**src/rtl/pc_cfg_pkg.sv**
```systemverilog
// pc_cfg_pkg: types and constants shared by the primitive-converter config loader.
package pc_cfg_pkg;

   // Stored width of one theta-LUT word; only these bits survive a write.
   localparam int PC_TH_W_DEFAULT = 6;

   // The read-latency counter must hold any RD_LAT value from 1 to 7.
   localparam int RD_TIMER_W = 3;

   // Command opcodes as carried on cmd_op.
   typedef enum logic [1:0] {
      OP_WRITE        = 2'd0,
      OP_READ         = 2'd1,
      OP_WRITE_VERIFY = 2'd2,
      OP_FILL         = 2'd3
   } op_e;

   // Target-space codes driven on the converter sel port.
   localparam logic [1:0] SEL_PARAMS = 2'd0;
   localparam logic [1:0] SEL_TH     = 2'd1;
   localparam logic [1:0] SEL_ID     = 2'd2;

   // Loader sequencing states.
   typedef enum logic [2:0] {
      S_IDLE   = 3'd0,
      S_WR     = 3'd1,
      S_WAIT   = 3'd2,
      S_SAMPLE = 3'd3,
      S_FILL   = 3'd4,
      S_RESP   = 3'd5
   } state_e;

   // Everything except READ modifies converter state.
   function automatic logic is_write_op(input op_e op);
      return (op != OP_READ);
   endfunction

   // Error counter increment that sticks at 255.
   function automatic logic [7:0] sat_inc8(input logic [7:0] v);
      return (v == 8'hFF) ? v : v + 8'd1;
   endfunction

endpackage

```
**src/rtl/pc_cfg_rd_timer.sv**
```systemverilog
// pc_cfg_rd_timer: loadable down-counter that flags the last cycle of a read wait.
// done is high in the cycle where the counter holds 1, i.e. load_val cycles after load.
module pc_cfg_rd_timer
   import pc_cfg_pkg::*;
#(
   parameter int CNT_W = RD_TIMER_W
) (
   input  logic             control_clk,
   input  logic             rst,
   input  logic             load,
   input  logic [CNT_W-1:0] load_val,
   output logic             done
);

   logic [CNT_W-1:0] cnt_q;
   logic [CNT_W-1:0] cnt_d;

   // Reload on request, otherwise count down and rest at zero.
   always_comb begin
      cnt_d = cnt_q;
      if (load) begin
         cnt_d = load_val;
      end else if (cnt_q != '0) begin
         cnt_d = cnt_q - CNT_W'(1);
      end
   end

   // Counter register with synchronous reset.
   always_ff @(posedge control_clk) begin
      if (rst) begin
         cnt_q <= '0;
      end else begin
         cnt_q <= cnt_d;
      end
   end

   assign done = (cnt_q == CNT_W'(1)) && !load;

endmodule

```
**src/rtl/pc_cfg_loader.sv**
```systemverilog
// pc_cfg_loader: turns slow-control commands into timed primitive-converter
// parameter / theta-LUT accesses and returns one response per command.
// Optional build macro PC_CFG_LOADER_ID_CHECK_EN adds a post-reset converter ID check
// (ports expected_id / id_err).
module pc_cfg_loader
   import pc_cfg_pkg::*;
#(
   parameter int BW_ADDR = 7,
   parameter int DW      = 13,
   parameter int TH_W    = PC_TH_W_DEFAULT,
   parameter int RD_LAT  = 2
) (
   input  logic               control_clk,
   input  logic               rst,
   input  logic               cmd_valid,
   output logic               cmd_ready,
   input  logic [1:0]         cmd_op,
   input  logic [1:0]         cmd_sel,
   input  logic [BW_ADDR-1:0] cmd_addr,
   input  logic [DW-1:0]      cmd_data,
   input  logic [BW_ADDR-1:0] cmd_len,
   output logic [1:0]         sel,
   output logic [BW_ADDR-1:0] addr,
   output logic [DW-1:0]      r_in,
   output logic               we,
   input  logic [DW-1:0]      r_out,
   output logic               rsp_valid,
   output logic [DW-1:0]      rsp_data,
   output logic               rsp_err,
`ifdef PC_CFG_LOADER_ID_CHECK_EN
   input  logic [7:0]         expected_id,
   output logic               id_err,
`endif
   output logic [7:0]         err_cnt
);

   // Theta-LUT readback only carries TH_W meaningful bits.
   localparam logic [DW-1:0]         TH_MASK  = DW'((1 << TH_W) - 1);
   localparam logic [RD_TIMER_W-1:0] RD_LAT_V = RD_TIMER_W'(RD_LAT);

   state_e               state_q, state_d;
   op_e                  op_q, op_d;
   logic [1:0]           sel_q, sel_d;
   logic [BW_ADDR-1:0]   addr_q, addr_d;
   logic [DW-1:0]        r_in_q, r_in_d;
   logic                 we_q, we_d;
   logic [BW_ADDR-1:0]   remain_q, remain_d;
   logic                 rsp_valid_q, rsp_valid_d;
   logic [DW-1:0]        rsp_data_q, rsp_data_d;
   logic                 rsp_err_q, rsp_err_d;
   logic [7:0]           err_cnt_q, err_cnt_d;

   op_e                  cmd_op_v;
   logic                 accept;
   logic                 tmr_load;
   logic                 tmr_done;
   logic                 verify_miss;
   logic                 id_pending;
   logic                 id_block;

   assign cmd_op_v = op_e'(cmd_op);
   assign cmd_ready = (state_q == S_IDLE) && !rst && !id_pending;
   assign accept    = cmd_valid && cmd_ready;

   // Readback compare for WRITE_VERIFY: theta words are masked, params compare in full.
   assign verify_miss = (sel_q == SEL_TH) ? (((r_out ^ r_in_q) & TH_MASK) != '0)
                                          : (r_out != r_in_q);

   pc_cfg_rd_timer #(
      .CNT_W      (RD_TIMER_W)
   ) u_rd_timer (
      .control_clk (control_clk),
      .rst         (rst),
      .load        (tmr_load),
      .load_val    (RD_LAT_V),
      .done        (tmr_done)
   );

`ifdef PC_CFG_LOADER_ID_CHECK_EN
   logic id_done_q, id_done_d;
   logic id_err_q, id_err_d;

   // The first SAMPLE after reset belongs to the ID read; a mismatch latches until reset.
   always_comb begin
      id_done_d = id_done_q;
      id_err_d  = id_err_q;
      if (!id_done_q && state_q == S_SAMPLE) begin
         id_done_d = 1'b1;
         id_err_d  = (r_out[7:0] != expected_id);
      end
   end

   // ID check status registers.
   always_ff @(posedge control_clk) begin
      if (rst) begin
         id_done_q <= 1'b0;
         id_err_q  <= 1'b0;
      end else begin
         id_done_q <= id_done_d;
         id_err_q  <= id_err_d;
      end
   end

   assign id_pending = !id_done_q;
   assign id_block   = id_err_q;
   assign id_err     = id_err_q;
`else
   assign id_pending = 1'b0;
   assign id_block   = 1'b0;
`endif

   // Next-state and next-output logic; registered outputs follow the next state so
   // we, sel and addr all change on the same edge and never glitch against each other.
   always_comb begin
      state_d    = state_q;
      op_d       = op_q;
      sel_d      = sel_q;
      addr_d     = addr_q;
      r_in_d     = r_in_q;
      remain_d   = remain_q;
      rsp_data_d = rsp_data_q;
      rsp_err_d  = 1'b0;
      err_cnt_d  = err_cnt_q;
      tmr_load   = 1'b0;

      case (state_q)
         S_IDLE: begin
            if (id_pending) begin
               sel_d    = SEL_ID;
               addr_d   = '0;
               tmr_load = 1'b1;
               state_d  = S_WAIT;
            end else if (accept) begin
               op_d = cmd_op_v;
               if (id_block || (is_write_op(cmd_op_v) && cmd_sel >= SEL_ID)) begin
                  rsp_data_d = '0;
                  rsp_err_d  = 1'b1;
                  state_d    = S_RESP;
               end else if (cmd_op_v == OP_FILL && cmd_len == '0) begin
                  rsp_data_d = '0;
                  state_d    = S_RESP;
               end else begin
                  sel_d    = cmd_sel;
                  addr_d   = cmd_addr;
                  r_in_d   = cmd_data;
                  remain_d = cmd_len;
                  case (cmd_op_v)
                     OP_WRITE, OP_WRITE_VERIFY: state_d = S_WR;
                     OP_READ: begin
                        tmr_load = 1'b1;
                        state_d  = S_WAIT;
                     end
                     OP_FILL: state_d = S_FILL;
                     default: state_d = S_IDLE;
                  endcase
               end
            end
         end

         S_WR: begin
            if (op_q == OP_WRITE_VERIFY) begin
               tmr_load = 1'b1;
               state_d  = S_WAIT;
            end else begin
               state_d = S_RESP;
            end
         end

         S_WAIT: begin
            if (tmr_done) begin
               state_d = S_SAMPLE;
            end
         end

         S_SAMPLE: begin
            if (id_pending) begin
               state_d = S_IDLE;
            end else begin
               rsp_data_d = r_out;
               rsp_err_d  = (op_q == OP_WRITE_VERIFY) && verify_miss;
               state_d    = S_RESP;
            end
         end

         S_FILL: begin
            if (remain_q == BW_ADDR'(1)) begin
               rsp_data_d = DW'(addr_q);
               state_d    = S_RESP;
            end else if (addr_q == '1) begin
               rsp_data_d = DW'(addr_q);
               rsp_err_d  = 1'b1;
               state_d    = S_RESP;
            end else begin
               addr_d   = addr_q + BW_ADDR'(1);
               remain_d = remain_q - BW_ADDR'(1);
            end
         end

         S_RESP: begin
            state_d = S_IDLE;
         end

         default: begin
            state_d = S_IDLE;
         end
      endcase

      if (rsp_err_d) begin
         err_cnt_d = sat_inc8(err_cnt_q);
      end

      we_d        = (state_d == S_WR) || (state_d == S_FILL);
      rsp_valid_d = (state_d == S_RESP);
   end

   // State and output registers; reset drops any in-flight command silently.
   always_ff @(posedge control_clk) begin
      if (rst) begin
         state_q     <= S_IDLE;
         op_q        <= OP_WRITE;
         sel_q       <= '0;
         addr_q      <= '0;
         r_in_q      <= '0;
         we_q        <= 1'b0;
         remain_q    <= '0;
         rsp_valid_q <= 1'b0;
         rsp_data_q  <= '0;
         rsp_err_q   <= 1'b0;
         err_cnt_q   <= '0;
      end else begin
         state_q     <= state_d;
         op_q        <= op_d;
         sel_q       <= sel_d;
         addr_q      <= addr_d;
         r_in_q      <= r_in_d;
         we_q        <= we_d;
         remain_q    <= remain_d;
         rsp_valid_q <= rsp_valid_d;
         rsp_data_q  <= rsp_data_d;
         rsp_err_q   <= rsp_err_d;
         err_cnt_q   <= err_cnt_d;
      end
   end

   assign sel       = sel_q;
   assign addr      = addr_q;
   assign r_in      = r_in_q;
   assign we        = we_q;
   assign rsp_valid = rsp_valid_q;
   assign rsp_data  = rsp_data_q;
   assign rsp_err   = rsp_err_q;
   assign err_cnt   = err_cnt_q;

endmodule

```
**config.mk**
```make
export PLATFORM = asap7
export DESIGN_NAME = pc_cfg_loader
export DESIGN_NICKNAME = d
export VERILOG_FILES = /design/src/rtl/pc_cfg_pkg.sv /design/src/rtl/pc_cfg_rd_timer.sv /design/src/rtl/pc_cfg_loader.sv
export SDC_FILE = /design/constraint.sdc
export NUM_CORES = 1
export LEC_CHECK = 0
export BUFFER_PORTS_ARGS = -buffer_cell BUFx2_ASAP7_75t_R
export CORE_AREA = 1 1 10.1 14.8
export CORNER = TC
export CTS_CLUSTER_SIZE = 30
export DETAILED_ROUTE_END_ITERATION = 10
export DIE_AREA = 0 0 11.1 15.8
export PLACE_DENSITY = 0.75
export SLEW_MARGIN = 10
export SYNTH_ARGS = -nofsm -noshare
export SYNTH_HDL_FRONTEND = slang
export SYNTH_SLANG_ARGS = --single-unit
```
**constraint.sdc**
```tcl
# times in ps, capacitances in fF
create_clock -name control_clk -period 320 [get_ports control_clk]
set_input_delay 32 -clock control_clk [delete_from_list [all_inputs] [get_ports control_clk]]
set_output_delay 32 -clock control_clk [all_outputs]
set_load 3 [all_outputs]
```
==> summary.txt, run 1 <==
Status
  – Status: finished clean

Floorplanning
  – Die Y: 15.8 um
  – Die width: 11.1 um
  – # rows: 50
  – CORE AREA: 122 sq um
  – Initial Util: 0.392
  – Die area: 175 sq um
  – Num ports: 94

Worst setup path
  – Max stage delay on crit path: 55 ps
  – CP Launch Type: flip-flop
  – Setup slack, reg-to-reg: 11 ps
  – CP max stage cell: DFFHQNx1
  – Critical Path AT: 358 ps
  – CP Buf/Inv Count: 0
  – R2R depth: 7
  – Crit path max-delay family: simple AND/OR/NAND/NOR gates
  – Worst path required time: 368 ps
  – Cell breakdown of the critical path: OR4x1 -> OR3x1 -> OR2x2 -> NAND2x1 -> NAND2x2 -> OA211x2 -> AOI211x1
  – CP Depth: 7
  – Setup CP Type: flip-flop to flip-flop
  – Max Fanout on Critical Path: 18
  – Critical path capture point type: flip-flop

Routing
  – DR WL/cell: 1.72 um
  – First DRT Iteration DRCs: 71
  – DRT Pass-1 Iters: 4
  – Routed wl M4: 80 um
  – Detail Route Antenna Nets: 0
  – Avg Vias per Cell: 6.27
  – DR DRC count: 0
  – Via count: 3901
  – DR WL M3: 552 um
  – Final wirelength: 1.07 mm
  – WL M2: 373 um

Clock tree
  – Worst skew pair latency: 61 ps
  – CTS H-tree depth: 3
  – CTS Buf Count: 9
  – Post_cts resized: 0
  – Worst-path clk slew: 21 ps
  – CTS max path bufs: 2
  – Number of clock sinks: 61
  – CTS tree: done
  – CTS Root Cell: BUFx4

Layout
  – Fillers: 639
  – Synth-to-Final Area Change: 28.9%
  – Nets: 564
  – Diode count: 0
  – Final cell utilization of the core: 0.505
  – Footprint of the multi-input gates: 25.8 sq um
  – FF+latch area: 17.8 sq um
  – Share of layout cells above drive strength 1: 0.448
  – Finished Layout Cells: 622

Power and ir drop
  – Total power divided by cell area: 10900 nW/um^2
  – Max VDD drop: 2870 uV
  – Final Total Pwr: 0.673 mW
  – Leak Pwr: 57.2 nW

Yosys
  – Synth Flop Type: DFFHQNx1
  – Ys async rst share: 0
  – Sequential element share of the synthesized area: 0.371
  – Mapped Area: 48.0 sq um
  – Mapped Nets: 433
  – Syn Area/Cell: 0.124 sq um
  – Synth warn: 1
  – Post-synthesis cell type count: 35
  – Flops & latches, synth: 61
  – Syn Inst Count: 386

GRT
  – Largest net degree at the start of global routing: 40
  – Global-route wire length before repair: 1.68 mm
  – Vias in the first global route: 3705
  – Remaining global-route overflow: 0
  – GRT Overall Usage: 0.0752

STA
  – Final setup fails: 0
  – Pins over their slew limit: 0
  – Worst Skew: 3.60 ps
  – Shortest period the worst path allows: 309 ps
  – Setup TNS: 0 ps
  – RSZ-0062 raised after global routing: no
  – Highest Clock Rate: 3230 MHz
  – Slew headroom: 0.639
  – Final hold vios: 0
  – Hold Worst Slack: 5.72 ps
  – Fin crit share: 0.967
  – Slew @ Worst Pin: 116 ps

Run
  – Maxcap violations: 0

Place
  – Post-DP HPWL: 821 um
  – RD Place Congestion: 0.555
  – # placed instances: 586
  – Input/output buffers: 93

Min path
  – Worst min-delay path class: input port to flip-flop
  – Hold Path Cell Cnt: 2
## synthesized netlist by cell type (all sizes together), types with 9 or more instances
master  instances  area [sq um]
INV            59          2.60
AO21           27          2.38
OR3            11         0.962
BUF            22          1.88
OA211          26          3.03
AND2           16          1.46
NOR2            9         0.846
NAND2          51          4.58
OAI21          10          1.17
AOI21          13          1.52
DFFHQN         61          17.8
AND3           16          1.41
OR4             9         0.933
## cells in the final DEF (no fill, tap or decap), types with 2 or more instances in the layout
cell type | Yosys | final
NOR2x1 | 8 | 8
AOI21x1 | 13 | 13
XOR2x2 | 8 | 8
BUFx3 | 4 | 30
DFFHQNx1 | 61 | 61
AOI211x1 | 3 | 3
OA21x2 | 4 | 4
AO22x1 | 8 | 8
BUFx4 | 0 | 9
OR4x1 | 8 | 8
BUFx4f | 0 | 3
BUFx2 | 15 | 110
XNOR2x2 | 8 | 8
OR2x2 | 7 | 7
OR3x1 | 11 | 11
OAI21x1 | 10 | 10
OA211x2 | 26 | 26
NAND2x2 | 2 | 2
INVx1 | 58 | 58
NAND2x1 | 49 | 49
AO221x1 | 6 | 6
AND3x1 | 15 | 15
AND4x1 | 6 | 6
AND2x2 | 15 | 15
AO21x1 | 26 | 27
AO32x1 | 2 | 2
BUFx10 | 0 | 3
## worst reg2reg max path: cells and delay by family (launching register included)
kind,cells,stage delay [ps]
flip-flops,1,55
AND/OR/NAND/NOR,5,172
AO/OA/AOI/OAI,2,70
## through the flow
stage	setup slack [ps]	area [sq um]
2_1_floorplan	3.14	48.0
3_3_place_gp	7.69	58.4
3_5_place_dp	3.08	58.4
4_1_cts	4.34	60.9
5_1_grt	3.12	61.9
6_report	10.5	61.9
## metal layers
layer / vias to the layer above / share of wire / GRT usage
M1: 1563 / - / -
M2: 2061 / 0.35 / 0.142
M3: 211 / 0.52 / 0.160
M4: 66 / 0.075 / 0.0251
M5: 0 / 0.056 / 0.0374
M6: 0 / 0 / 0
M7: - / 0 / 0
## report_power, final
group          switching (mW)  leakage, nW  internal, mW
registers              0.0149         13.5         0.259
logic                   0.107         41.2         0.101
clock network          0.0827         2.48         0.108
total                   0.205         57.2         0.468
## state kept, by name, indices dropped and copies added, names as in the netlist
signal and flops:
we 1, remain_q 7, rsp_err 1, rsp_valid 1, u_rd_timer.cnt_q 3, op_q 2
err_cnt 8, addr 7, sel 2, r_in 13, rsp_data 13, state_q 3
## cell families (layout without fill, tap and decap cells)
logic type | count (synthesis) | after routing | share of synthesized area
AOI/OAI and AO/OA | 101 | 102 | 0.239
xor gates and xnor gates | 16 | 16 | 0.0535
buffers and inverters | 81 | 216 | 0.0933
DFF | 61 | 61 | 0.371
and+or+nand+nor | 127 | 127 | 0.244
## final cells by class
| cell class | instances | share of cell area |
|---|---|---|
| Sequential cell | 61 | 0.288 |
| Clock buffer | 15 | 0.0304 |
| Timing Repair Buffer | 141 | 0.174 |
| Clock inverter | 1 | 0.00118 |
| Tap cell | 100 | 0.0471 |
| Multi-Input combinational cell | 245 | 0.417 |
| Inverter | 59 | 0.0420 |
## path summary, 6_finish.rpt
check	startpoint	end
worst max-delay path	addr[5]	remain_q[4]
worst min-delay path	cmd_sel[1]	sel[1]
worst max register to register	addr[5]	remain_q[4]
worst min register to register	u_rd_timer.cnt_q[0]	u_rd_timer.cnt_q[0]
## repair_timing
item / 4_1_cts / 5_1_grt
hold endpoints to repair: 7 / 9
setup buffers: 0 / 2
setup endpoints to repair: 0 / 3
hold buffers: 7 / 10
Note: power is estimated with default switching activity, not from simulation.
==> run 2, diff against run 1 <==
--- a/config.mk
+++ b/config.mk
@@ -11,8 +11,7 @@
 export CTS_CLUSTER_SIZE = 30
 export DETAILED_ROUTE_END_ITERATION = 10
 export DIE_AREA = 0 0 11.1 15.8
-export PLACE_DENSITY = 0.75
-export SLEW_MARGIN = 10
+export PLACE_DENSITY = 0.65
 export SYNTH_ARGS = -nofsm -noshare
 export SYNTH_HDL_FRONTEND = slang
 export SYNTH_SLANG_ARGS = --single-unit
==> summary.txt, run 2 (synthesized netlist as in run 1, its figures left out) <==
Status
  – Status: finished clean

Routing
  – DR DRC count: 0 (unchanged)
  – DR WL/cell: 1.70 um (-1.1%)
  – First DRT Iteration DRCs: 76 (+7.0%)
  – Via count: 3772 (-3.3%)
  – Avg Vias per Cell: 6.10 (-2.7%)
  – Detail Route Antenna Nets: 0 (unchanged)
  – DRT Pass-1 Iters: 3 (-1)
  – Final wirelength: 1.05 mm (-1.8%)

STA
  – Final setup fails: 0 (unchanged)
  – Final WS setup: 8.38 ps (-2.14 ps)
  – Slew @ Worst Pin: 120 ps (+4.48 ps)
  – Slew headroom: 0.625 (-0.0140)
  – Hold Worst Slack: 3.48 ps (-2.23 ps)
  – Worst Skew: 4.30 ps (+0.701 ps)
  – Final hold vios: 0 (unchanged)
  – Highest Clock Rate: 3210 MHz (-0.69%)
  – Shortest period the worst path allows: 312 ps (+2.14 ps)
  – RSZ-0062 raised after global routing: no
  – Fin crit share: 0.974 (+0.00670)
  – Pins over their slew limit: 0 (unchanged)

Layout
  – Share of layout cells above drive strength 1: 0.444 (-0.00426)
  – Diode count: 0 (unchanged)
  – Synth-to-Final Area Change: 29.1%
  – Finished Layout Cells: 618 (-0.64%)
  – Nets: 560 (-0.71%)
  – Commonest non-fill, non-tap cell in the layout: BUFx2
  – Most frequent cells in the layout: BUFx2, DFFHQNx1, INVx1
  – Final Cell Area: 62.0 sq um (+0.14%)

Min path
  – Worst min-delay path class: input port to flip-flop

Worst setup path
  – CP Buf/Inv Count: 0 (unchanged)
  – Max stage delay on crit path: 57 ps (+2 ps)
  – Crit path max-delay family: simple AND/OR/NAND/NOR gates
  – Cell breakdown of the critical path: OR4x1 -> OR3x1 -> OR4x1 -> OA21x2 -> AO21x2 -> OR4x1 -> NAND2x1
  – Worst path required time: 369 ps (about the same)
  – Max Fanout on Critical Path: 7 (-11)
  – CP Launch Type: flip-flop
  – Critical path capture point type: flip-flop
  – Critical Path AT: 360 ps (+3 ps)
  – Most used cell, CP: OR4x1
  – Setup CP Type: flip-flop to flip-flop
  – CP max stage cell: DFFHQNx1

Clock tree
  – CTS H-tree depth: 3 (unchanged)
  – CTS Root Cell: BUFx4
  – CTS Buf Count: 9 (unchanged)
  – Worst skew pair latency: 62 ps (about the same)
  – Post_cts resized: 0 (unchanged)
  – Number of clock sinks: 61 (unchanged)
  – CTS tree: done
  – CTS max path bufs: 2 (unchanged)
  – Worst-path clk slew: 23 ps (+2 ps)

GRT
  – Global-route wire length before repair: 1.69 mm (+0.30%)
  – Remaining global-route overflow: 0 (unchanged)
  – Largest net degree at the start of global routing: 40 (unchanged)
  – GRT Overall Usage: 0.0755 (+0.000392)
  – Vias in the first global route: 3850 (+3.9%)

Power and ir drop
  – Switching power: 0.203 mW (-0.92%)
  – Sw frac: 0.289 (-0.0155)
  – Max VDD drop: 2520 uV (-12%)
  – Clk pwr share: 0.315 (+0.032)
  – Internal Power: 0.499 mW (+6.7%)
  – Leak Pwr: 57.3 nW (+0.19%)
  – Combinational Power Share: 0.294 (-0.016)
  – Final Total Pwr: 0.702 mW (+4.4%)
  – Total power divided by cell area: 11300 nW/um^2 (+4.2%)
  – Reg power frac: 0.391 (-0.016)

Run
  – Maxcap violations: 0 (unchanged)

Floorplanning
  – CORE AREA: 122 sq um (unchanged)
  – Initial Util: 0.392 (unchanged)
  – Die width: 11.1 um (unchanged)
  – # rows: 50 (unchanged)
  – Die area: 175 sq um (unchanged)
  – Die Y: 15.8 um (unchanged)
  – Num ports: 94 (unchanged)

Place
  – Dpl ws: -0.0244 ps (-3.11 ps)
  – RD Place Congestion: 0.548 (-1.3%)
  – Area after DPL: 58.3 sq um (-0.20%)
  – Post-DP HPWL: 795 um (-3.2%)
  – # placed instances: 584 (-0.34%)
  – Input/output buffers: 93 (unchanged)
-- run 2: changes by cell type in the layout (fill, tap and decap cells not counted), sizes merged --
cell,before,now
BUF,156,153
INV,60,59
-- run 2: path summary, 6_finish.rpt --
kind         cells after the start  slack [ps]        start     endpoint
max                              7           8      addr[5]   err_cnt[4]
min                              3           3    cmd_valid      op_q[0]
max reg2reg                      7           8      addr[5]   err_cnt[4]
min reg2reg                      2          66  rsp_data[6]  rsp_data[6]
-- run 2: area by class of cell --
class | instances | area (sq um)
Inverter | 59 | 2.60
Sequential cell | 61 | 17.8
Fill cell | 661 | 60.5
Tap cell | 100 | 2.92
Timing Repair Buffer | 137 | 10.5
Multi-Input combinational cell | 245 | 25.8
Clock buffer | 16 | 2.32
-- run 2: power by group through the flow --
stage	Clock (mW)	Combinational [mW]	Sequential [mW]
3_3_place_gp	0	0.201	0.284
3_5_place_dp	0	0.202	0.284
6_report	0.222	0.206	0.274
5_1_grt	0.231	0.216	0.276
4_1_cts	0.223	0.206	0.275
2_1_floorplan	0	0.151	0.286
-- run 2: worst register-to-register path, stage by stage, from the launching register on --
cell and delay (ps):
DFFHQNx1 57, OR4x1 41, OR3x1 41, OR4x1 41
OA21x2 23, AO21x2 39, OR4x1 45, NAND2x1 12
-- run 2: metal layers --
metal	global-route usage	vias up	wire length [um]
M7	0	-	0
M1	-	1555	-
M5	0.0393	0	70
M2	0.138	1948	359
M3	0.159	206	533
M6	0	0	0
M4	0.0331	63	85
-- run 2: repair_timing --
| action | 4_1_cts | 5_1_grt |
|---|---|---|
| hold endpoints to repair | 14 | 2 |
| setup buffers | 0 | 1 |
| endpoints found under the setup margin | 0 | 3 |
| hold buffers | 14 | 2 |
-- run 2: per-stage QoR --
step | util | setup TNS, ps
floorplan | - | 0
global placement | 0.476 | 0
detailed placement | 0.476 | -0.0244
CTS | 0.503 | 0
global route | 0.506 | 0
finish | 0.506 | 0
==> run 3, diff against run 2 <==
--- a/config.mk
+++ b/config.mk
@@ -6,12 +6,14 @@
 export NUM_CORES = 1
 export LEC_CHECK = 0
 export BUFFER_PORTS_ARGS = -buffer_cell BUFx2_ASAP7_75t_R
-export CORE_AREA = 1 1 10.1 14.8
+export CORE_AREA = 1 1 10.2 15
 export CORNER = TC
 export CTS_CLUSTER_SIZE = 30
 export DETAILED_ROUTE_END_ITERATION = 10
-export DIE_AREA = 0 0 11.1 15.8
+export DIE_AREA = 0 0 11.2 16
 export PLACE_DENSITY = 0.65
 export SYNTH_ARGS = -nofsm -noshare
 export SYNTH_HDL_FRONTEND = slang
+export SYNTH_HIERARCHICAL = 1
+export SYNTH_MINIMUM_KEEP_SIZE = 0
 export SYNTH_SLANG_ARGS = --single-unit
==> summary.txt, run 3 <==
Status
  – Status: finished clean

Yosys
  – Ys async rst share: 0 (unchanged)
  – Synth top cells by count: DFFHQNx1, INVx1, NAND2x1
  – Flops & latches, synth: 61 (unchanged)
  – Syn Area/Cell: 0.124 sq um (-0.57%)
  – Top-area cell type share of the netlist area: 0.360 (-0.0109)
  – Synth Flop Type: DFFHQNx1
  – Synth warn: 33 (+32)
  – Sequential element share of the synthesized area: 0.360 (-0.0109)
  – Syn Inst Count: 400 (+3.6%)
  – Mapped Area: 49.5 sq um (+3.0%)
  – Post-synthesis cell type count: 38 (+8.6%)
  – Post-synth top area cell: DFFHQNx1
  – Synth area leaders: DFFHQNx1, OA211x2, NAND2x1, INVx1, AO21x1

Layout
  – Commonest non-fill, non-tap cell in the layout: BUFx2
  – Nets: 586 (+4.6%)
  – Fillers: 706 (+6.8%)
  – Share of layout cells above drive strength 1: 0.461 (+0.0174)
  – Synth-to-Final Area Change: 29.9%
  – Most frequent cells in the layout: BUFx2, INVx1, DFFHQNx1
  – Diode count: 0 (unchanged)

Floorplanning
  – Initial Util: 0.394 (+0.00164)
  – Num ports: 94 (unchanged)
  – CORE AREA: 126 sq um (+2.6%)
  – Die area: 179 sq um (+2.2%)
  – # rows: 51 (+2.0%)
  – Die Y: 16 um (+1.3%)
  – Die width: 11.2 um (+0.90%)

Clock tree
  – Worst skew pair latency: 62 ps (about the same)
  – CTS max path bufs: 2 (unchanged)
  – Number of clock sinks: 61 (unchanged)
  – CTS Root Cell: BUFx4
  – CTS tree: done
  – CTS Buf Count: 9 (unchanged)
  – Worst-path clk slew: 21 ps (-2 ps)
  – CTS H-tree depth: 3 (unchanged)

Worst setup path
  – R2R depth: 10 (+3)
  – CP Launch Type: flip-flop
  – Setup CP Type: flip-flop to flip-flop
  – Worst path required time: 379 ps (+10 ps)
  – CP Buf/Inv Count: 1 (+1)
  – Crit path max-delay family: compound AO/OA/AOI/OAI gates
  – Cell breakdown of the critical path: AND3x4 -> AND3x4 -> AO32x1 -> INVx3 -> AND3x1 -> OAI21x1 -> AO21x1 -> AND4x2 -> OA21x2 -> AO21x1
  – Max Fanout on Critical Path: 5 (-2)
  – Critical Path AT: 369 ps (+9 ps)
  – CP Depth: 10 (+3)
  – Critical path capture point type: flip-flop
  – Max stage delay on crit path: 67 ps (+10 ps)
  – CP max stage cell: DFFHQNx1

STA
  – Highest Clock Rate: 3220 MHz (+0.48%)
  – Fin crit share: 0.969 (-0.00465)
  – RSZ-0062 raised after global routing: no
  – Final setup fails: 0 (unchanged)
  – Shortest period the worst path allows: 310 ps (-1.49 ps)
  – Final WS setup: 9.87 ps (+1.49 ps)
  – Slew headroom: 0.594 (-0.0302)
  – Final hold vios: 0 (unchanged)
  – Setup TNS: 0 ps (unchanged)
  – Pins over their slew limit: 0 (unchanged)
  – Worst Skew: 3.75 ps (-0.555 ps)
  – Slew @ Worst Pin: 130 ps (+9.66 ps)

Power and ir drop
  – Leak Pwr: 59.0 nW (+3.0%)
  – Total power divided by cell area: 10600 nW/um^2 (-6.6%)
  – Max VDD drop: 2320 uV (-7.9%)

GRT
  – Remaining global-route overflow: 0 (unchanged)
  – Global-route wire length before repair: 1.93 mm (+15%)
  – GRT Overall Usage: 0.0835 (+0.00796)
  – Vias in the first global route: 4123 (+7.1%)
  – Largest net degree at the start of global routing: 49 (+23%)

Min path
  – Worst min-delay path class: input port to flip-flop
  – Hold Path Cell Cnt: 4 (+1)

Routing
  – DRT Pass-1 Iters: 4 (+1)
  – Via count: 4166 (+10%)
  – DR DRC count: 0 (unchanged)
  – Final wirelength: 1.23 mm (+17%)
  – DR WL/cell: 1.90 um (+12%)
  – Detail Route Antenna Nets: 0 (unchanged)
  – Avg Vias per Cell: 6.45 (+5.7%)
  – First DRT Iteration DRCs: 79 (+3.9%)

Place
  – Input/output buffers: 93 (unchanged)
  – Post-DP HPWL: 930 um (+17%)
  – RD Place Congestion: 0.529 (-3.4%)
  – Dpl ws: -0.115 ps (-0.0905 ps)

Run
  – Maxcap violations: 0 (unchanged)
run 3: cell types whose count changed after synthesis, moves of 6 or more:
cell / before / now
AO32x1: 2 / 15
AOI21x1: 13 / 7
NAND2x1: 49 / 32
NOR2x1: 8 / 20
XNOR2x2: 8 / 0
XOR2x2: 8 / 14
run 3: cells by family after synthesis:
logic type             count (synthesis)  synth area share
AO/OA/AOI/OAI                        114             0.266
XOR/XNOR                              14            0.0454
buffers and inverters                 84            0.0908
flip-flops                            61             0.360
other                                  2           0.00177
AND/OR/NAND/NOR                      125             0.236
run 3: metal layers:
metal,up-vias,wire [um],GRT usage
M7,-,0,0
M6,0,0,0
M5,0,67,0.0385
M4,66,96,0.0225
M3,221,658,0.184
M2,2222,403,0.158
M1,1657,-,-
run 3: path summary, 6_finish.rpt:
kind	end	slack [ps]	from
worst max-delay path	we	10	state_q[0]
worst min-delay path	remain_q[6]	11	cmd_len[6]
worst max register to register	we	10	state_q[0]
worst min register to register	rsp_data[4]	66	rsp_data[4]
run 3: per-stage QoR:
stage          power [mW]  area (sq um)  utilization  hold WS [ps]  cells
5_1_grt             0.699          64.2        0.511          11.1    646
6_report            0.680          64.2        0.511          10.6    646
3_3_place_gp        0.502          60.2        0.479          63.3    602
4_1_cts             0.677          63.1        0.502         0.426    633
2_1_floorplan       0.447          49.7            -          26.7    401
3_5_place_dp        0.504          60.2        0.479          63.7    602
run 3: report_power, final:
group          switching (mW)  internal, mW  leakage, nW
registers              0.0181         0.261         13.5
logic                   0.112         0.112         43.3
clock network          0.0839        0.0932         2.18
total                   0.214         0.466         59.0
run 3: final cells by class:
type                    count  area [sq um]  area share
well taps                 102          2.97      0.0463
repair buffers            149          11.4       0.177
clock inverters             2         0.146     0.00227
multi-input cells         253          27.4       0.427
inverters                  62          2.74      0.0427
clock buffers              14          1.63      0.0254
flip-flops and latches     61          17.8       0.277
tie cells                   3         0.131     0.00204
run 3: worst register-to-register path, stage delays in order (launching register included):
cell      delay, ps
DFFHQNx1         67
AND3x4           40
AND3x4           26
AO32x1           39
INVx3            10
AND3x1           26
OAI21x1          10
AO21x1           23
AND4x2           22
OA21x2           25
AO21x1           22
run 3: repair_timing:
action / 4_1_cts / 5_1_grt
hold buffers: 15 / 7
endpoints found under the hold margin: 15 / 7
setup buffers: 0 / 6
setup endpoints to repair: 0 / 11
resized for setup: 0 / 1
